**src/rtl/cal_pkg.sv**
```systemverilog
// Shared calendar constants, BCD helpers and month-length/leap logic.
package cal_pkg;

  localparam int unsigned BCD_W = 8;

  // BCD month identifiers
  localparam logic [BCD_W-1:0] BCD_JAN = 8'h01;
  localparam logic [BCD_W-1:0] BCD_FEB = 8'h02;
  localparam logic [BCD_W-1:0] BCD_APR = 8'h04;
  localparam logic [BCD_W-1:0] BCD_JUN = 8'h06;
  localparam logic [BCD_W-1:0] BCD_SEP = 8'h09;
  localparam logic [BCD_W-1:0] BCD_NOV = 8'h11;
  localparam logic [BCD_W-1:0] BCD_DEC = 8'h12;

  // BCD month lengths
  localparam logic [BCD_W-1:0] LEN_31 = 8'h31;
  localparam logic [BCD_W-1:0] LEN_30 = 8'h30;
  localparam logic [BCD_W-1:0] LEN_29 = 8'h29;
  localparam logic [BCD_W-1:0] LEN_28 = 8'h28;

  // Counter endpoints
  localparam logic [BCD_W-1:0] DAY_FIRST  = 8'h01;
  localparam logic [BCD_W-1:0] YEAR_FIRST = 8'h00;
  localparam logic [BCD_W-1:0] YEAR_LAST  = 8'h99;

  // Reset defaults
  localparam logic [BCD_W-1:0] CAL_RST_YEAR  = 8'h00;
  localparam logic [BCD_W-1:0] CAL_RST_MONTH = 8'h01;
  localparam logic [BCD_W-1:0] CAL_RST_DAY   = 8'h01;

  typedef struct packed {
    logic             wrap;
    logic [BCD_W-1:0] val;
  } bcd_inc_t;

  // Leap when the two-digit year is a multiple of 4 (year 00 counts as leap)
  function automatic logic is_leap(input logic [BCD_W-1:0] year);
    return ((7'(year[7:4]) * 7'd10 + 7'(year[3:0])) % 7'd4) == 7'd0;
  endfunction

  // Number of days in a BCD month, as a BCD value
  function automatic logic [BCD_W-1:0] month_len(input logic [BCD_W-1:0] month,
                                                 input logic leap);
    logic [BCD_W-1:0] len;
    unique case (month)
      BCD_FEB:                          len = leap ? LEN_29 : LEN_28;
      BCD_APR, BCD_JUN, BCD_SEP, BCD_NOV: len = LEN_30;
      default:                          len = LEN_31;
    endcase
    return len;
  endfunction

  // Two-digit BCD increment; at 'last' wraps to 'first' and flags the wrap
  function automatic bcd_inc_t bcd_inc8(input logic [BCD_W-1:0] v,
                                        input logic [BCD_W-1:0] last,
                                        input logic [BCD_W-1:0] first);
    bcd_inc_t r;
    if (v == last) begin
      r.wrap = 1'b1;
      r.val  = first;
    end else if (v[3:0] == 4'h9) begin
      r.wrap = 1'b0;
      r.val  = {v[7:4] + 4'h1, 4'h0};
    end else begin
      r.wrap = 1'b0;
      r.val  = {v[7:4], v[3:0] + 4'h1};
    end
    return r;
  endfunction

endpackage

```
**src/rtl/date_validate.sv**
```systemverilog
// Combinational legality check of a preset date (BCD digits, month range, day range).
module date_validate
  import cal_pkg::*;
(
  input  logic [BCD_W-1:0] set_year,
  input  logic [BCD_W-1:0] set_month,
  input  logic [BCD_W-1:0] set_day,
  output logic             set_ok
);

  logic digits_ok;
  logic month_ok;
  logic day_ok;

  // Every nibble must be a decimal digit, then range-check month and day
  always_comb begin
    digits_ok = (set_year[7:4]  <= 4'h9) && (set_year[3:0]  <= 4'h9) &&
                (set_month[7:4] <= 4'h9) && (set_month[3:0] <= 4'h9) &&
                (set_day[7:4]   <= 4'h9) && (set_day[3:0]   <= 4'h9);
    month_ok  = (set_month >= BCD_JAN) && (set_month <= BCD_DEC);
    day_ok    = (set_day >= DAY_FIRST) &&
                (set_day <= month_len(set_month, is_leap(set_year)));
    set_ok    = digits_ok && month_ok && day_ok;
  end

endmodule

```
**src/rtl/date_calendar.sv**
```systemverilog
// BCD day/month/year calendar: advances on day_en, accepts validated presets,
// and pulses month_en/year_en on rollovers.
module date_calendar
  import cal_pkg::*;
#(
  parameter logic [7:0] RST_YEAR  = CAL_RST_YEAR,
  parameter logic [7:0] RST_MONTH = CAL_RST_MONTH,
  parameter logic [7:0] RST_DAY   = CAL_RST_DAY
) (
  input  logic       clk_i,
  input  logic       rst_i,
  input  logic       day_en,
  input  logic       set_en,
  input  logic [7:0] set_year,
  input  logic [7:0] set_month,
  input  logic [7:0] set_day,
  output logic [3:0] year1,
  output logic [3:0] year0,
  output logic [3:0] month1,
  output logic [3:0] month0,
  output logic [3:0] day1,
  output logic [3:0] day0,
  output logic       month_en,
  output logic       year_en,
  output logic       set_err
);

  logic [BCD_W-1:0] year, month, day;
  logic [BCD_W-1:0] year_n, month_n, day_n;
  logic             month_en_n, year_en_n, set_err_n;
  logic             set_ok;
  bcd_inc_t         inc;

  date_validate u_validate (
    .set_year  (set_year),
    .set_month (set_month),
    .set_day   (set_day),
    .set_ok    (set_ok)
  );

  // Next-date logic: preset has priority over day advance; carries ripple day->month->year
  always_comb begin
    year_n     = year;
    month_n    = month;
    day_n      = day;
    month_en_n = 1'b0;
    year_en_n  = 1'b0;
    set_err_n  = 1'b0;
    inc        = '0;
    if (set_en) begin
      if (set_ok) begin
        year_n  = set_year;
        month_n = set_month;
        day_n   = set_day;
      end else begin
        set_err_n = 1'b1;
      end
    end else if (day_en) begin
      inc   = bcd_inc8(day, month_len(month, is_leap(year)), DAY_FIRST);
      day_n = inc.val;
      if (inc.wrap) begin
        inc        = bcd_inc8(month, BCD_DEC, BCD_JAN);
        month_n    = inc.val;
        month_en_n = 1'b1;
        if (inc.wrap) begin
          inc       = bcd_inc8(year, YEAR_LAST, YEAR_FIRST);
          year_n    = inc.val;
          year_en_n = 1'b1;
        end
      end
    end
  end

  // Date and pulse registers with synchronous reset
  always_ff @(posedge clk_i) begin
    if (rst_i) begin
      year     <= RST_YEAR;
      month    <= RST_MONTH;
      day      <= RST_DAY;
      month_en <= 1'b0;
      year_en  <= 1'b0;
      set_err  <= 1'b0;
    end else begin
      year     <= year_n;
      month    <= month_n;
      day      <= day_n;
      month_en <= month_en_n;
      year_en  <= year_en_n;
      set_err  <= set_err_n;
    end
  end

  assign year1  = year[7:4];
  assign year0  = year[3:0];
  assign month1 = month[7:4];
  assign month0 = month[3:0];
  assign day1   = day[7:4];
  assign day0   = day[3:0];

endmodule

```
**config.mk**
```make
export PLATFORM = ihp-sg13g2
export DESIGN_NAME = date_calendar
export DESIGN_NICKNAME = d
export VERILOG_FILES = /design/src/rtl/cal_pkg.sv /design/src/rtl/date_validate.sv /design/src/rtl/date_calendar.sv
export SDC_FILE = /design/constraint.sdc
export NUM_CORES = 1
export LEC_CHECK = 0
export ABC_AREA = 0
export BUFFER_PORTS_ARGS = -buffer_cell sg13g2_buf_2
export CAP_MARGIN = 30
export CORE_MARGIN = 20
export CORE_UTILIZATION = 56
export CTS_CLUSTER_DIAMETER = 100
export CTS_CLUSTER_SIZE = 5
export DETAILED_ROUTE_END_ITERATION = 6
export GPL_TIMING_DRIVEN = 0
export HOLD_SLACK_MARGIN = 0.02
export PLACE_DENSITY = 0.88
export SETUP_SLACK_MARGIN = 0.3
export SYNTH_ARGS = -nofsm -noshare
export SYNTH_HDL_FRONTEND = slang
export SYNTH_HIERARCHICAL = 1
export SYNTH_SLANG_ARGS = --single-unit
```
**constraint.sdc**
```tcl
create_clock -name clk_i -period 2.2 [get_ports clk_i]
set_input_delay 0.11 -clock clk_i [delete_from_list [all_inputs] [get_ports clk_i]]
set_output_delay 0.11 -clock clk_i [all_outputs]
set_load 0.005 [all_outputs]
```
**ihp-sg13g2_excerpts/config.mk**
```make
# Some lines of ihp-sg13g2/config.mk
# A value set with ?= is a default, which the design's own settings replace.
export DONT_USE_CELLS += \
sg13g2_lgcp_1 \
sg13g2_sighold \
sg13g2_slgcp_1 \
sg13g2_dfrbp_2
export CORE_MARGIN ?= 17.5
export PLACE_DENSITY ?= 0.65
export MIN_ROUTING_LAYER    ?= Metal2
export MAX_ROUTING_LAYER    ?= Metal5
```
**ihp-sg13g2_excerpts/tech.lef**
```lef
# Some lines of ihp-sg13g2/lef/sg13g2_tech.lef
LAYER Metal1
  TYPE ROUTING ;
  DIRECTION HORIZONTAL ;
  PITCH 0.42 ;
  WIDTH 0.16 ;
END Metal1
LAYER Metal2
  TYPE ROUTING ;
  DIRECTION VERTICAL ;
  PITCH 0.48 ;
  WIDTH 0.20 ;
END Metal2
LAYER Metal3
  TYPE ROUTING ;
  DIRECTION HORIZONTAL ;
  PITCH 0.42 ;
  WIDTH 0.20 ;
END Metal3
LAYER Metal4
  TYPE ROUTING ;
  DIRECTION VERTICAL ;
  PITCH 0.48 ;
  WIDTH 0.20 ;
END Metal4
LAYER Metal5
  TYPE ROUTING ;
  DIRECTION HORIZONTAL ;
  PITCH 0.42 ;
  WIDTH 0.20 ;
END Metal5
# Some lines of ihp-sg13g2/lef/sg13g2_stdcell.lef
SITE CoreSite
  CLASS CORE ;
  SIZE 0.48 BY 3.78 ;
END CoreSite
```
**ihp-sg13g2_excerpts/setRC.tcl**
```tcl
# Some lines of ihp-sg13g2/setRC.tcl
# kohm/um and pF/um, for estimates until the routed wires are extracted.
set_layer_rc -layer Metal2 -resistance 2.53519E-03 -capacitance 1.69121E-04
set_layer_rc -layer Metal3 -resistance 1.54329E-03 -capacitance 1.82832E-04
set_layer_rc -layer Metal4 -resistance 6.31424E-04 -capacitance 1.66454E-04
set_layer_rc -layer Metal5 -resistance 6.84051E-04 -capacitance 8.57431E-05
set_wire_rc -signal -resistance 2.07259E-03 -capacitance 1.73072E-04
set_wire_rc -clock -resistance 2.48603E-03 -capacitance 1.44812E-04
```
**ihp-sg13g2_excerpts/cells.lib**
```liberty
/* Excerpt of the cell library that the flow read, with its values unchanged. It holds, for a
   selection of cell families, the type with the most total area after synthesis of run 1. Some
   cells of the worst setup path after layout of run 1 are included. Delay tables are given for some
   arcs of that path. Of an arc's conditions, only those that set its delay on the path are kept.
   Further tables are examples, with their first few index points only. Other cells, attributes and
   tables are omitted. */
/* ihp-sg13g2/lib/sg13g2_stdcell_typ_1p20V_25C.lib */
library (sg13g2_stdcell_typ_1p20V_25C) {
  delay_model : table_lookup;
  capacitive_load_unit (1,pf);
  leakage_power_unit : "1pW";
  time_unit : "1ns";
  voltage_unit : "1V";
  nom_temperature : 25;
  nom_voltage : 1.2;
  operating_conditions (sg13g2_stdcell_typ_1p20V_25C) {
    process : 1;
    temperature : 25;
    voltage : 1.2;
  }
  power_lut_template (POWER_7x7ds1) {
    variable_1 : input_transition_time;
    variable_2 : total_output_net_capacitance;
  }
  lu_table_template (TIMING_DELAY_7x7ds1) {
    variable_1 : input_net_transition;
    variable_2 : total_output_net_capacitance;
  }
  power_lut_template (passive_POWER_7x1ds1) {
    variable_1 : input_transition_time;
  }
  cell (sg13g2_buf_8) {
    area : 23.5872;
    pin (X) {
      direction : "output";
      function : "A";
      timing () {
        related_pin : "A";
        timing_sense : positive_unate;
        timing_type : combinational;
        cell_fall (TIMING_DELAY_7x7ds1) {
          index_1 ("0.0186, 0.0966, 0.174, 0.3294, 0.6408, 1.263, 2.5074");
          index_2 ("0.001, 0.1872, 0.312, 0.5184, 0.864, 1.44, 2.4");
          values ( \
            "0.0630408, 0.128584, 0.164302, 0.222447, 0.319423, 0.480942, 0.749679", \
            "0.100198, 0.166951, 0.202729, 0.260967, 0.357986, 0.519298, 0.787991", \
            "0.124937, 0.193854, 0.229647, 0.287936, 0.384826, 0.546217, 0.814808", \
            "0.160674, 0.234479, 0.270332, 0.328381, 0.425315, 0.58644, 0.855168", \
            "0.209615, 0.292884, 0.329405, 0.386781, 0.483137, 0.643491, 0.912004", \
            "0.270826, 0.368124, 0.405768, 0.465241, 0.5607, 0.720198, 0.98756", \
            "0.347584, 0.465706, 0.509064, 0.569767, 0.666411, 0.82741, 1.09411" \
          );
        }
      }
    }
    pin (A) {
      direction : "input";
      capacitance : 0.00856578;
    }
  }
  cell (sg13g2_dfrbpq_1) {
    area : 48.9888;
    cell_leakage_power : 510.516;
    pin (Q) {
      direction : "output";
      function : "IQ";
    }
    pin (CLK) {
      direction : "input";
      capacitance : 0.00276968;
      internal_power () {
        rise_power (passive_POWER_7x1ds1) {
          index_1 ("0.0186, 0.0966, 0.174");
          values ( \
            "0.0110468, 0.0106605, 0.0106869" \
          );
        }
      }
    }
    pin (D) {
      direction : "input";
      capacitance : 0.00141962;
    }
    pin (RESET_B) {
      direction : "input";
      capacitance : 0.00508666;
    }
    ff (IQ,IQN) {
      clear : "RESET_B'";
      clocked_on : "CLK";
      next_state : "D";
    }
  }
  cell (sg13g2_nand2_1) {
    area : 7.2576;
    cell_leakage_power : 81.2456;
    pin (Y) {
      direction : "output";
      function : "!(A*B)";
    }
    pin (A) {
      direction : "input";
      capacitance : 0.00288593;
    }
    pin (B) {
      direction : "input";
      capacitance : 0.00297812;
    }
  }
  cell (sg13g2_nand2_2) {
    area : 10.8864;
    pin (Y) {
      direction : "output";
      function : "!(A*B)";
      timing () {
        related_pin : "A";
        timing_sense : negative_unate;
        timing_type : combinational;
        cell_rise (TIMING_DELAY_7x7ds1) {
          index_1 ("0.0186, 0.0966, 0.174, 0.3294, 0.6408, 1.263, 2.5074");
          index_2 ("0.001, 0.0468, 0.078, 0.1296, 0.216, 0.36, 0.6");
          values ( \
            "0.0204448, 0.0866931, 0.130066, 0.201709, 0.321519, 0.521535, 0.854174", \
            "0.0389719, 0.129352, 0.17423, 0.246253, 0.366263, 0.566894, 0.898911", \
            "0.0479238, 0.162963, 0.213153, 0.287989, 0.408361, 0.608127, 0.94122", \
            "0.0586559, 0.215349, 0.278572, 0.365618, 0.493871, 0.696396, 1.0294", \
            "0.0700427, 0.290943, 0.376267, 0.490198, 0.644725, 0.866484, 1.20814", \
            "0.0791267, 0.387389, 0.510154, 0.665455, 0.870482, 1.14542, 1.53377", \
            "0.0791996, 0.503868, 0.678895, 0.90381, 1.19155, 1.56492, 2.05927" \
          );
        }
      }
    }
    pin (A) {
      direction : "input";
      capacitance : 0.00559162;
    }
    pin (B) {
      direction : "input";
      capacitance : 0.00571313;
    }
  }
  cell (sg13g2_nor2_1) {
    area : 7.2576;
    cell_leakage_power : 82.9235;
    pin (Y) {
      direction : "output";
      function : "!(A+B)";
    }
    pin (A) {
      direction : "input";
      capacitance : 0.00304068;
    }
    pin (B) {
      direction : "input";
      capacitance : 0.00291906;
    }
  }
  cell (sg13g2_o21ai_1) {
    area : 9.072;
    cell_leakage_power : 126.64;
    pin (Y) {
      direction : "output";
      function : "!((A1+A2)*B1)";
      internal_power () {
        related_pin : "B1";
        rise_power (POWER_7x7ds1) {
          index_1 ("0.0186, 0.0966, 0.174");
          index_2 ("0.001, 0.0234, 0.039");
          values ( \
            "0.00172614, 0.00224959, 0.00224182", \
            "0.00156982, 0.00200902, 0.00204874", \
            "0.00172095, 0.00186158, 0.00200056" \
          );
        }
      }
    }
    pin (A1) {
      direction : "input";
      capacitance : 0.00337155;
    }
    pin (A2) {
      direction : "input";
      capacitance : 0.0033406;
    }
    pin (B1) {
      direction : "input";
      capacitance : 0.00320963;
    }
  }
  cell (sg13g2_xor2_1) {
    area : 14.5152;
    pin (X) {
      direction : "output";
      function : "(A^B)";
      timing () {
        related_pin : "A";
        timing_sense : positive_unate;
        timing_type : combinational;
        when : "!B";
        cell_fall (TIMING_DELAY_7x7ds1) {
          index_1 ("0.0186, 0.0966, 0.174, 0.3294, 0.6408, 1.263, 2.5074");
          index_2 ("0.001, 0.0234, 0.039, 0.0648, 0.108, 0.18, 0.3");
          values ( \
            "0.0876569, 0.14919, 0.184604, 0.242274, 0.338195, 0.498148, 0.764441", \
            "0.116582, 0.179129, 0.214719, 0.272396, 0.368409, 0.528318, 0.794548", \
            "0.136023, 0.200303, 0.236138, 0.293985, 0.390034, 0.549977, 0.81617", \
            "0.163493, 0.231387, 0.267732, 0.325972, 0.422253, 0.582286, 0.848592", \
            "0.200369, 0.275194, 0.312101, 0.370525, 0.467085, 0.627113, 0.893646", \
            "0.24492, 0.331652, 0.371307, 0.431074, 0.527331, 0.686868, 0.953072", \
            "0.297372, 0.403567, 0.447461, 0.510673, 0.610219, 0.771022, 1.03849" \
          );
        }
      }
    }
    pin (A) {
      direction : "input";
      capacitance : 0.00574527;
    }
    pin (B) {
      direction : "input";
      capacitance : 0.00513561;
    }
  }
}
```
After elaboration in Yosys (flattened, before gate mapping). Cells that the tools add are included.

Add/subtract/negate cells: 8. Multipliers: 2. Equality and inequality tests: 17. Multiplexer cells: 32. Reduce and logical (&&, ||, !) cells: 28. Magnitude comparators: 10. Bitwise operators: 3.

Operators by type and width (count): two-way mux 8 bit (18); two-way mux 9 bit (7); == test 8 x 3 -> 1 bit (second input constant) (4); adder 4 x 1 -> 4 bit (second input constant) (6); == test 8 x 5 -> 1 bit (second input constant) (3); less-or-equal comparator 4 bit (second input constant) (6); == test 8 x 2 -> 1 bit (second input constant) (2); == test 8 x 4 -> 1 bit (second input constant) (2); greater-or-equal comparator 8 x 1 -> 1 bit (second input constant) (2); one-hot mux 8 bit (2 select lines) (1); logical NOT 7 bit (2); == test 4 bit (second input constant) (3); OR reduction 4 bit (3); one-hot mux 5 bit (2 select lines) (1); logical AND 1 bit (9); nonzero test 3 bit (3); == test 8 bit (1); == test 8 bit (second input constant) (1); less-or-equal comparator 8 x 5 -> 1 bit (second input constant) (1); less-or-equal comparator 8 bit (1); multiplier 4 x 3 -> 1 bit (second input constant) (2); AND reduction 4 bit (2); AND reduction 3 bit (2); nonzero test 2 bit (3); 8 further kinds (15).

Bits in registers: 27. Input port bits: 28. Logic and storage cells: 109.

Depth between registers and ports, before layout. Gate-level depths: netlist of run 1.

Depth after elaboration: 18. Depth in mapped cells: 13. Mapped depth without buffers: 12.

By module. Netlist of run 1, hierarchy kept.

By module, submodules not included: date_calendar (area each 3648.3 sq um, cells each 269, times used 1, sequential area each 1322.7 sq um); date_validate (area each 339.3 sq um, cells each 35, times used 1, sequential area each 0.0 sq um).

Worst setup path after synthesis of run 1. No wires, ideal clock.

Path type: input -> register. From: in set_month[2]. To: reg year[1]. Cell stages on the path: 12. Path slack: 0.270 ns. Path buffers: 0. Arrival: 1.815 ns. Cells stage by stage: or2_1 > o21ai_1 > o21ai_1 > or3_1 > a221oi_1 > nand2_1 > nand2_1 > nand2b_1 > nor4_1 > nor2_1 > nor3_1 > or2_1.

Word-level cells in the longest chain between the ends: 8. Elaborated cells on any way between the ends: 20.

Ends and longest elaborated chain: from (decl) (RTL line date_calendar.sv:15) `input logic [7:0] set_month,`; == test 8 x 3 -> 1 bit (tied with other cells) (RTL line cal_pkg.sv:45) `unique case (month)`; OR reduction 4 bit or logical AND 1 bit (tied branches) (RTL line cal_pkg.sv:45, date_validate.sv:18); one-hot mux 8 bit (2 select lines) or logical AND 1 bit (tied branches) (RTL line cal_pkg.sv:45, date_validate.sv:18); less-or-equal comparator 8 bit or logical AND 1 bit (tied branches) (RTL line date_validate.sv:22, date_validate.sv:19); logical AND 1 bit (on tied branches) (RTL line date_validate.sv:21, date_validate.sv:23); logical AND 1 bit * (RTL line date_validate.sv:23) `set_ok = digits_ok && month_ok && day_ok;`; named net set_ok (RTL line date_calendar.sv:31) `logic set_ok;`; inequality test 2 x 1 -> 1 bit (no source line) *; AND reduction 4 bit (no source line) *; to (signal assigned) (RTL line date_calendar.sv:84) `year <= year_n;`; to (decl) (RTL line date_calendar.sv:28) `logic [BCD_W-1:0] year, month, day;`.

Mark *: on every way through the listed nets, which the timed path passes. The rest lies on a longest branch. A chain may end at the register's enable or synchronous reset.

Worst setup path in the final report of run 1.
From: in set_year[1]. To: reg year[2].

Word-level cells in the longest chain between the ends: 10. Elaborated cells on any way between the ends: 16.

Ends and longest elaborated chain: from (decl) (RTL line date_calendar.sv:14) `input logic [7:0] set_year,`; branches (longest 7 deep; another with less-or-equal comparator 8 bit); logical AND 1 bit * (RTL line date_validate.sv:23); named net set_ok (RTL line date_calendar.sv:31); inequality test 2 x 1 -> 1 bit (no source line) *; AND reduction 4 bit (no source line) *.

Mark *: on every way through the listed nets, which the timed path passes.

Use of the excerpt's cells after synthesis of run 1.
Cells by type: dfrbpq_1 (count 27, area of all instances 1322.7 sq um); o21ai_1 (count 32, area of all instances 290.3 sq um); nand2_1 (count 33, area of all instances 239.5 sq um); nor2_1 (count 28, area of all instances 203.2 sq um); xor2_1 (count 7, area of all instances 101.6 sq um); buf_8 (count 1, area of all instances 23.6 sq um); other types (24) (count 176, area of all instances 1806.7 sq um); total (count 304, area of all instances 3987.6 sq um).

Worst setup path after layout of run 1, arc by arc. Extracted parasitics: loads include the wires, and delays are computed at the effective capacitance, not at the whole load.

Path type: input -> register. Arrival at the input port: 0.1100 ns.

Arcs: buf_2 (timing arc A -> X, edge in and out fall -> fall, wire delay to the input 0.0000 ns, input slew 0.0001 ns, output load 0.0223 pF, cell delay 0.0806 ns); xor2_1 (timing arc A -> X, edge in and out fall -> fall, wire delay to the input 0.0004 ns, input slew 0.0454 ns, output load 0.0115 pF, cell delay 0.1264 ns); o21ai_1 (timing arc A1 -> Y, edge in and out fall -> rise, wire delay to the input 0.0002 ns, input slew 0.0851 ns, output load 0.0043 pF, cell delay 0.1148 ns); o21ai_1 (timing arc A1 -> Y, edge in and out rise -> fall, wire delay to the input 0.0000 ns, input slew 0.0818 ns, output load 0.0097 pF, cell delay 0.1074 ns); or3_1 (timing arc C -> X, edge in and out fall -> fall, wire delay to the input 0.0001 ns, input slew 0.0775 ns, output load 0.0039 pF, cell delay 0.1441 ns); a221oi_1 (timing arc A2 -> Y, edge in and out fall -> rise, wire delay to the input 0.0000 ns, input slew 0.0366 ns, output load 0.0039 pF, cell delay 0.1512 ns); buf_2 (timing arc A -> X, edge in and out rise -> rise, wire delay to the input 0.0000 ns, input slew 0.1180 ns, output load 0.0208 pF, cell delay 0.1310 ns); nand2_2 (timing arc A -> Y, edge in and out rise -> fall, wire delay to the input 0.0004 ns, input slew 0.0550 ns, output load 0.0155 pF, cell delay 0.0723 ns); buf_8 (timing arc A -> X, edge in and out fall -> fall, wire delay to the input 0.0002 ns, input slew 0.0612 ns, output load 0.0467 pF, cell delay 0.0995 ns); nand2_2 (timing arc A -> Y, edge in and out fall -> rise, wire delay to the input 0.0002 ns, input slew 0.0329 ns, output load 0.0176 pF, cell delay 0.0493 ns); nand2b_1 (timing arc B -> Y, edge in and out rise -> fall, wire delay to the input 0.0002 ns, input slew 0.0782 ns, output load 0.0175 pF, cell delay 0.1320 ns); buf_1 (timing arc A -> X, edge in and out fall -> fall, wire delay to the input 0.0002 ns, input slew 0.1152 ns, output load 0.0063 pF, cell delay 0.1037 ns); nor4_2 (timing arc C -> Y, edge in and out fall -> rise, wire delay to the input 0.0000 ns, input slew 0.0316 ns, output load 0.0081 pF, cell delay 0.1379 ns); buf_2 (timing arc A -> X, edge in and out rise -> rise, wire delay to the input 0.0001 ns, input slew 0.1807 ns, output load 0.0153 pF, cell delay 0.1419 ns); nand3_1 (timing arc C -> Y, edge in and out rise -> fall, wire delay to the input 0.0002 ns, input slew 0.0470 ns, output load 0.0044 pF, cell delay 0.0877 ns); nand4_1 (timing arc D -> Y, edge in and out fall -> rise, wire delay to the input 0.0000 ns, input slew 0.0825 ns, output load 0.0043 pF, cell delay 0.0725 ns); nand2b_1 (timing arc B -> Y, edge in and out rise -> fall, wire delay to the input 0.0000 ns, input slew 0.0589 ns, output load 0.0034 pF, cell delay 0.0607 ns).

Arrival: 1.9256 ns. Required time: 2.2863 ns. Path slack: 0.3606 ns.

==> results of run 1 <==
[power by group through the flow]
stage	clock network (W)	registers, W	logic (W)
floorplan	0	0.000681	0.0000604
global placement	0	0.000682	0.000106
detailed placement	0	0.000682	0.000111
CTS	0.000199	0.000672	0.000113
global route	0.000216	0.000673	0.000130
finish	0.000194	0.000673	0.000119
[layer usage]
layer / track usage [%] / up-vias / share of wire [%]
Metal1: - / 1302 / -
Metal5: 0 / - / 0.020
Metal4: 0.484 / 2 / 8.7
Metal3: 13.4 / 151 / 44
Metal2: 21.5 / 1161 / 47
[Yosys cell counts (8+ instances only)]
master    instances
nand2_1          33
a22oi_1          12
nor2_1           28
a21oi_1          18
inv_1            15
nand3_1          14
o21ai_1          32
nor3_1           22
a21o_1           10
nand2b_1         12
dfrbpq_1         27
mux2_1            9
and2_1            8
[worst max-delay path, cell delays in order]
cell	delay, ps
buf_2	80
xor2_1	130
o21ai_1	110
o21ai_1	110
or3_1	140
a221oi_1	150
buf_2	130
nand2_2	70
buf_8	100
nand2_2	50
nand2b_1	130
buf_1	100
nor4_2	140
buf_2	140
nand3_1	90
nand4_1	70
nand2b_1	60
[placed cells by master, fill, tap and decap left out, types with 9 or more instances in the layout]
cell       n
nor2_1    27
nand2b_1  12
buf_1     29
dfrbpq_1  27
a21oi_1   15
a22oi_1   12
buf_4      9
nor3_1    21
o21ai_1   32
a21o_1    10
nand3_1   14
mux2_1     9
tiehi     27
nand2_1   31
inv_1     16
buf_2     57
[kinds of logic after synthesis]
group / count (synthesis)
AOI/OAI and AO/OA: 75
xor gates and xnor gates: 12
buffers and inverters: 25
DFF: 27
muxes: 9
other: 1
and+or+nand+nor: 155
[final cells by class]
cell class                      count  area, µm²  area share (%)
Multi-Input combinational cell    251       2540            50.3
Clock buffer                        5       72.6            1.44
Sequential cell                    27       1320            26.2
Buffer                             10        111            2.19
Inverter                           15       81.6            1.62
Clock inverter                      1       5.44           0.108
Timing Repair Buffer               82        722            14.3
Tie cell                           27        196            3.88
[registers in the layout (all words and copies together) (netlist names)]
register,flops
month,8
year,8
set_err,1
year_en,1
day,8
month_en,1
[timing repair]
item	CTS	global route
gates resized for setup	6	10
setup endpoints to repair	19	25
hold endpoints to repair	0	0
pin swaps	3	11
setup buffers	5	10
[worst min-delay path by stage]
stage	from	endpoint	slack (ps)	depth (start not counted)
after floorplan	rst_i	month[2]	240	3
after global placement	year[2]	year[2]	320	2
after detailed placement	year[2]	year[2]	330	2
after CTS	set_day[2]	day[2]	150	3
after global routing	rst_i	month[2]	180	4
final	set_day[2]	day[2]	160	3
[metrics by stage]
stage | hold slack (ps) | std cells
after floorplan | 244 | 330
after global placement | 319 | 384
after detailed placement | 328 | 397
after CTS | 151 | 408
after global routing | 177 | 418
final | 160 | 418
==> flow_summary_export.csv, run 1 <==
group,metric,value,unit
outcome,status,"finished clean",
critical_path,startpoint,"set_year[1]",
grt,grt_pass1_wl,15.2,mm
detailed_routing,routed_wl,10.1,mm
yosys,synth-simple-area-share,34.6,%
detailed_routing,drt_iter0_markers,227,
power_and_ir_drop,seq_power_share,68.2,%
detailed_routing,vias_per_cell,6.26,
detailed_routing,wire_per_inst,24.1,µm
power_and_ir_drop,p_sw,0.000187,W
grt,grt_usage,8.58,%
critical_path,crit_end,"year[2]",
yosys,synth-seq-cells,27,
yosys,synthFlopType,"dfrbpq_1",
clock_network,clk_path_buf_depth,2,
critical_path,timing.rr.end,"day[1]",
die,die_h,124,µm
timing,grt_setup_unrepaired,"false",
timing,fin_ws,361,ps
layout,diodes,0,
yosys,synth_comb_area_leader,"simple AND/OR/NAND/NOR gates",
grt,antenna_found_initial,0,
detailed_routing,route.metal3.wl,4.43,mm
yosys,synth_seq_area_share,33.2,%
die,core_area,6670,µm²
power_and_ir_drop,pwr-share-comb,12.1,%
timing,hold_viol,0,
layout,layout.nets,447,
yosys,synth.area.mux_share,4.10,%
critical_path,start_kind,"input port",
timing,timing.slew.headroom,81.4,%
yosys,netlist_top_cells_area,"dfrbpq_1 (33%), o21ai_1 (7.3%), nand2_1 (6.0%)",
job,maxCapViolCount,0,
timing,finClkSkew,8.20,ps
yosys,synth-compound-area-share,18.9,%
die,start_util,59.8,%
detailed_routing,via_count,2616,
timing,min_period,1840,ps
clock_network,cts_buffers,5,
clock_network,clkLatencyLatePin,200,ps
die,pin_count,55,
detailed_routing,drc,0,
timing,setup_tns,0,ps
clock_network,ctsHoldBuffers,0,
critical_path,path_max_fanout,8,
clock_network,cts-root-buf,"buf_4",
die,die-area,15500,µm²
critical_path,end_kind,"flop",
critical_path,r2r_slack,370,ps
power_and_ir_drop,p_leak,128,nW
yosys,synth_largest_area_cell,"dfrbpq_1",
layout,layout-drive-gt1-share,19.4,%
yosys,synth_cells,304,
die,std_cell_rows,21,
grt,grt_pass1_vias,2383,
yosys,synth_cell_types,30,
timing,finalSetupViolations,0,
die,die_width,124,µm
place,portBuffers,54,
clock_network,path_clk_slew,50,ps
clock_network,cts_num_sinks,27,
detailed_routing,wl_metal4,876,µm
power_and_ir_drop,totalPowerFinal,0.000986,W
yosys,synth_area_per_cell,13.1,µm²
timing,drv_fanout,0,
clock_network,cts_tree,"done",
detailed_routing,antenna_left,0,
timing,tightest_slew,467,ps
power_and_ir_drop,ir_drop,0.00410,V
detailed_routing,first_pass_iters,5,
critical_path,critical_path_required,2290,ps
grt,overflow,0,
die,taps,0,
timing,fin_crit_sh,83.6,%
hold_path,hp-class,"in -> reg",
critical_path,crit_type,"in -> reg",
timing,fmax,544,MHz
power_and_ir_drop,swShare,18.9,%
critical_path,r2r_start,"month[4]",
yosys,syn_area,3990,µm²
place,dpl.hpwl,7.78,mm
yosys,ys.warnings.count,4,
clock_network,h-tree-depth,2,
layout,final_cell_area,5050,µm²
yosys,synth_xor_area_share,4.37,%
layout,syn_to_final_growth,26.8,%
power_and_ir_drop,p_clk_share,19.7,%
grt,grt_max_degree,9,
detailed_routing,wirelength_metal2,4.75,mm
place,place_congestion,0.526,
critical_path,worstPathArrival,1930,ps
critical_path,reg2reg_depth,10,
power_and_ir_drop,intPower,0.000799,W
place,dp_slack,-260,ps
layout,fillers,316,
timing,drv_slew,0,
power_and_ir_drop,p_per_area,195,nW/µm²
layout,final_core_util,75.8,%
place,placed_cell_area,4760,µm²
yosys,netlist.area_leader.share,33.2,%
Power figures use the tool's default switching activity.
==> run 2, diff against run 1 <==
CORE_UTILIZATION = 51   (was 56)
PLACE_DENSITY = 0.85   (was 0.88)
clock period = 1.49 ns   (was 2.2 ns; I/O delays follow)
==> flow_summary_export.csv, run 2 (synthesis gave the netlist of run 1 again) <==
group,metric,value,unit
clock_network,cts-root-buf,"buf_4",
detailed_routing,via_count,2928,
clock_network,clkLatencyLatePin,210,ps
grt,grt_usage,10.0,%
place,dp_slack,-861,ps
die,std_cell_rows,22,
power_and_ir_drop,p_leak,145,nW
grt,antenna_found_initial,0,
die,start_util,54.6,%
critical_path,critical_path_required,1580,ps
clock_network,ctsHoldBuffers,0,
layout,final_common_cell,"buf_2",
layout,layout-drive-gt1-share,26.2,%
critical_path,r2r_start,"year[1]",
detailed_routing,drt_iter0_markers,365,
die,pin_count,55,
timing,hold_viol,0,
place,place_congestion,0.523,
outcome,violations,"setup timing",
power_and_ir_drop,ir_drop,0.00523,V
timing,finalSetupViolations,25,
timing,fin_crit_sh,121,%
detailed_routing,drc,0,
timing,fin_ws,-316,ps
clock_network,cts_buffers,5,
timing,finClkSkew,13.6,ps
clock_network,path_clk_slew,50,ps
power_and_ir_drop,p_per_area,269,nW/µm²
clock_network,cts_num_sinks,27,
layout,diodes,0,
critical_path,start_kind,"input port",
die,core_area,7300,µm²
power_and_ir_drop,pwr-share-comb,13.7,%
die,die-area,16500,µm²
detailed_routing,antenna_left,0,
place,dpl.hpwl,8.63,mm
layout,final_cell_mix,"buf_2 (59), buf_1 (55), o21ai_1 (32)",
detailed_routing,wire_per_inst,26.6,µm
clock_network,clk_path_buf_depth,2,
layout,layout.nets,482,
power_and_ir_drop,p_clk_share,20.5,%
detailed_routing,vias_per_cell,6.44,
outcome,status,"finished with violations",
grt,grt_pass1_vias,2692,
clock_network,cts_tree,"done",
die,die_width,128,µm
layout,largest_registers,"day x8, month x8, year x8",
die,die_h,128,µm
hold_path,hp-class,"in -> reg",
place,portBuffers,54,
job,maxCapViolCount,0,
grt,grt_max_degree,9,
detailed_routing,routed_wl,12.1,mm
timing,timing.slew.headroom,89.8,%
critical_path,crit_type,"in -> reg",
timing,drv_fanout,0,
timing,grt_setup_unrepaired,"true",
hold_path,min_from,"set_day[2]",
timing,min_period,1810,ps
timing,drv_slew,0,
power_and_ir_drop,swShare,19.8,%
critical_path,worstPathArrival,1900,ps
grt,overflow,0,
critical_path,end_kind,"flop",
layout,syn_to_final_growth,40.7,%
layout,final_core_util,76.8,%
timing,hold_slack,109,ps
power_and_ir_drop,p_sw,0.000299,W
critical_path,startpoint,"set_year[4]",
timing,fmax,554,MHz
grt,grt_pass1_wl,18.2,mm
timing,tightest_slew,255,ps
die,taps,0,
critical_path,path_max_fanout,3,
power_and_ir_drop,totalPowerFinal,0.00151,W
layout,fillers,324,
clock_network,h-tree-depth,2,
power_and_ir_drop,seq_power_share,65.8,%
detailed_routing,first_pass_iters,4,
power_and_ir_drop,intPower,0.00121,W
[run 2: changes by cell type in the layout (fill, tap and decap cells not counted), sizes merged]
| cell | delta |
|---|---|
| buf | +37 |
[run 2: layer usage]
metal | routed length, µm | up-vias | global-route usage (%)
Metal1 | - | 1368 | -
Metal4 | 1380 | 7 | 0.869
Metal3 | 5060 | 242 | 14.6
Metal5 | 74 | - | 0
Metal2 | 5600 | 1311 | 26.1
[run 2: worst max-delay path, stage by stage]
cell and delay (ps):
buf_2 80, xor2_1 100, o21ai_1 110, o21ai_1 110, or3_1 150, a221oi_1 160
buf_2 140, nand2_2 60, buf_4 80, buf_8 70, nand2_2 50, buf_1 90
buf_1 60, buf_1 70, buf_1 70, buf_1 70, buf_2 80, buf_8 70
o21ai_1 50, a22oi_1 90, nand2_1 50
[run 2: per-stage QoR]
| stage | setup TNS [ps] | cell area (µm²) | cells |
|---|---|---|---|
| after floorplan | -4140 | 4290 | 330 |
| after global placement | -17120 | 4780 | 384 |
| after detailed placement | -16860 | 4870 | 397 |
| after CTS | -1950 | 5470 | 446 |
| after global routing | -7930 | 5610 | 455 |
| final | -5210 | 5610 | 455 |
[run 2: path summary, 6_finish.rpt]
| kind | cells after the start | slack [ps] | endpoint |
|---|---|---|---|
| worst min register to register | 2 | 350 | day[7] |
| worst max register to register | 10 | -170 | day[6] |
| worst min-delay path | 3 | 110 | day[2] |
| worst max-delay path | 21 | -320 | year[0] |
[run 2: timing repair]
item	in CTS	in global routing
setup buffers	41	9
gates resized for setup	29	15
pin swaps	32	16
setup endpoints to repair	26	26
[run 2: power groups by stage]
stage / clock (W) / combinational [W] / sequential (W)
4_1_cts: 0.000314 / 0.000188 / 0.000993
2_1_floorplan: 0 / 0.0000926 / 0.00101
5_1_grt: 0.000344 / 0.000222 / 0.000994
6_report: 0.000310 / 0.000207 / 0.000994
3_5_place_dp: 0 / 0.000172 / 0.00101
3_3_place_gp: 0 / 0.000161 / 0.00101
[run 2: area by class of cell]
cell class / instances / area, µm² / area share (%)
multi-input combinational: 251 / 2650 / 47.2
clock buffer: 7 / 87.1 / 1.55
buffer: 10 / 129 / 2.30
timing repair buffer: 117 / 1130 / 20.2
inverter: 15 / 81.6 / 1.46
clock inverter: 1 / 5.44 / 0.0970
tie: 27 / 196 / 3.49
sequential: 27 / 1330 / 23.7
==> run 3, diff against run 2 <==
PLACE_DENSITY = not set   (was 0.85)
PLACE_DENSITY_LB_ADDON = 0.3   (was not set)
==> flow_summary_export.csv, run 3 (synthesis gave the netlist of run 1 again) <==
group,metric,value,unit
place,portBuffers,54,
layout,syn_to_final_growth,40.3,%
grt,grt_usage,9.77,%
detailed_routing,vias_per_cell,6.38,
clock_network,cts_buffers,5,
job,maxCapViolCount,0,
layout,layout.nets,471,
hold_path,hp-class,"in -> reg",
place,dpl.hpwl,8.47,mm
timing,finalSetupViolations,25,
critical_path,end_kind,"flop",
layout,diodes,0,
layout,final_cell_mix,"buf_2 (60), buf_1 (41), o21ai_1 (32)",
detailed_routing,via_count,2831,
timing,fin_crit_sh,127,%
power_and_ir_drop,ir_drop,0.00484,V
die,die-area,16500,µm²
die,die_h,128,µm
layout,multi_input_area,2660,µm²
timing,finClkSkew,9.70,ps
grt,overflow,0,
timing,setup_tns,-6960,ps
power_and_ir_drop,totalPowerFinal,0.00151,W
clock_network,cts_num_sinks,27,
clock_network,clk_path_buf_depth,2,
detailed_routing,drc,0,
layout,layout-drive-gt1-share,27.3,%
die,pin_count,55,
grt,grt_pass1_wl,18.0,mm
timing,fin_ws,-403,ps
critical_path,critical_path_required,1570,ps
layout,final_common_cell,"buf_2",
detailed_routing,first_pass_iters,5,
timing,drv_fanout,0,
clock_network,h-tree-depth,2,
clock_network,cts_tree,"done",
outcome,status,"finished with violations",
place,place_congestion,0.531,
power_and_ir_drop,p_leak,147,nW
clock_network,cts-root-buf,"buf_4",
timing,tightest_slew,479,ps
timing,min_period,1890,ps
grt,grt_pass1_vias,2649,
clock_network,path_clk_slew,60,ps
critical_path,crit_type,"in -> reg",
power_and_ir_drop,p_per_area,270,nW/µm²
timing,hold_viol,0,
timing,drv_slew,0,
layout,fillers,329,
clock_network,clkLatencyLatePin,200,ps
detailed_routing,antenna_left,0,
die,start_util,54.6,%
die,die_width,128,µm
die,core_area,7300,µm²
die,std_cell_rows,22,
detailed_routing,routed_wl,11.9,mm
timing,fmax,528,MHz
timing,timing.slew.headroom,80.9,%
grt,grt_max_degree,9,
detailed_routing,drt_iter0_markers,299,
timing,grt_setup_unrepaired,"true",
critical_path,start_kind,"input port",
grt,antenna_found_initial,0,
critical_path,worstPathArrival,1970,ps
critical_path,path_max_fanout,3,
detailed_routing,wire_per_inst,26.7,µm
outcome,violations,"setup timing",
layout,layout.area.seq,1330,µm²
layout,largest_registers,"day x8, month x8, year x8",
die,taps,0,
-- run 3: changes by cell type in the layout (fill, tap and decap cells not counted), sizes merged --
cell	change
buf	-11
-- run 3: layer usage --
| metal | routed length, µm | track usage (%) |
|---|---|---|
| Metal5 | 2 | 0 |
| Metal4 | 1300 | 0.753 |
| Metal3 | 5140 | 14.9 |
| Metal2 | 5420 | 24.7 |
-- run 3: area by class of cell --
cell class                      count  area share, %
Timing Repair Buffer              106           19.8
Buffer                             10           2.30
Sequential cell                    27           23.7
Multi-Input combinational cell    251           47.6
Tie cell                           27           3.50
Inverter                           15           1.46
Clock buffer                        7           1.56
Clock inverter                      1         0.0973
-- run 3: critical path: stages --
cell and delay (ps):
buf_16 60, o21ai_1 150, nand4_1 190, a21oi_1 110
nand3_1 100, a221oi_1 190, nand2_2 100, buf_1 90
buf_1 70, buf_2 70, buf_1 60, buf_1 70
buf_1 70, buf_1 70, buf_1 60, buf_1 70
buf_1 60, buf_1 70, buf_2 80, o21ai_1 100
a21oi_1 80
-- run 3: final timing paths --
path | startpoint | to | slack, ps | cells past startpoint
max | set_year[1] | day[3] | -400 | 21
max reg2reg | month[0] | month[7] | -240 | 10
min reg2reg | day[7] | day[7] | 350 | 2
min | set_day[2] | day[2] | 120 | 3
-- run 3: power breakdown --
part	internal [W]	switching [W]	total, W
clock	0.000142	0.000173	0.000315
combinational	0.0000868	0.000117	0.000204
sequential	0.000982	0.0000111	0.000993
-- run 3: repair_timing --
item                                   CTS  global route
gates resized for setup                 37            11
hold buffers                             0             0
pin swaps                               40            16
setup endpoints to repair               26            26
setup buffers                           32             7
endpoints found under the hold margin    0             0
-- run 3: per-stage QoR --
stage | cell area [µm²] | hold WS, ps | utilization (%) | setup slack (ps) | cells
final | 5590 | 121 | 76.6 | -403 | 444
after floorplan | 4290 | 208 | - | -276 | 330
after global routing | 5590 | 115 | 76.6 | -494 | 444
after CTS | 5480 | 113 | 75.1 | -225 | 437
after detailed placement | 4870 | 297 | 66.7 | -869 | 397
after global placement | 4780 | 297 | 65.4 | -797 | 384
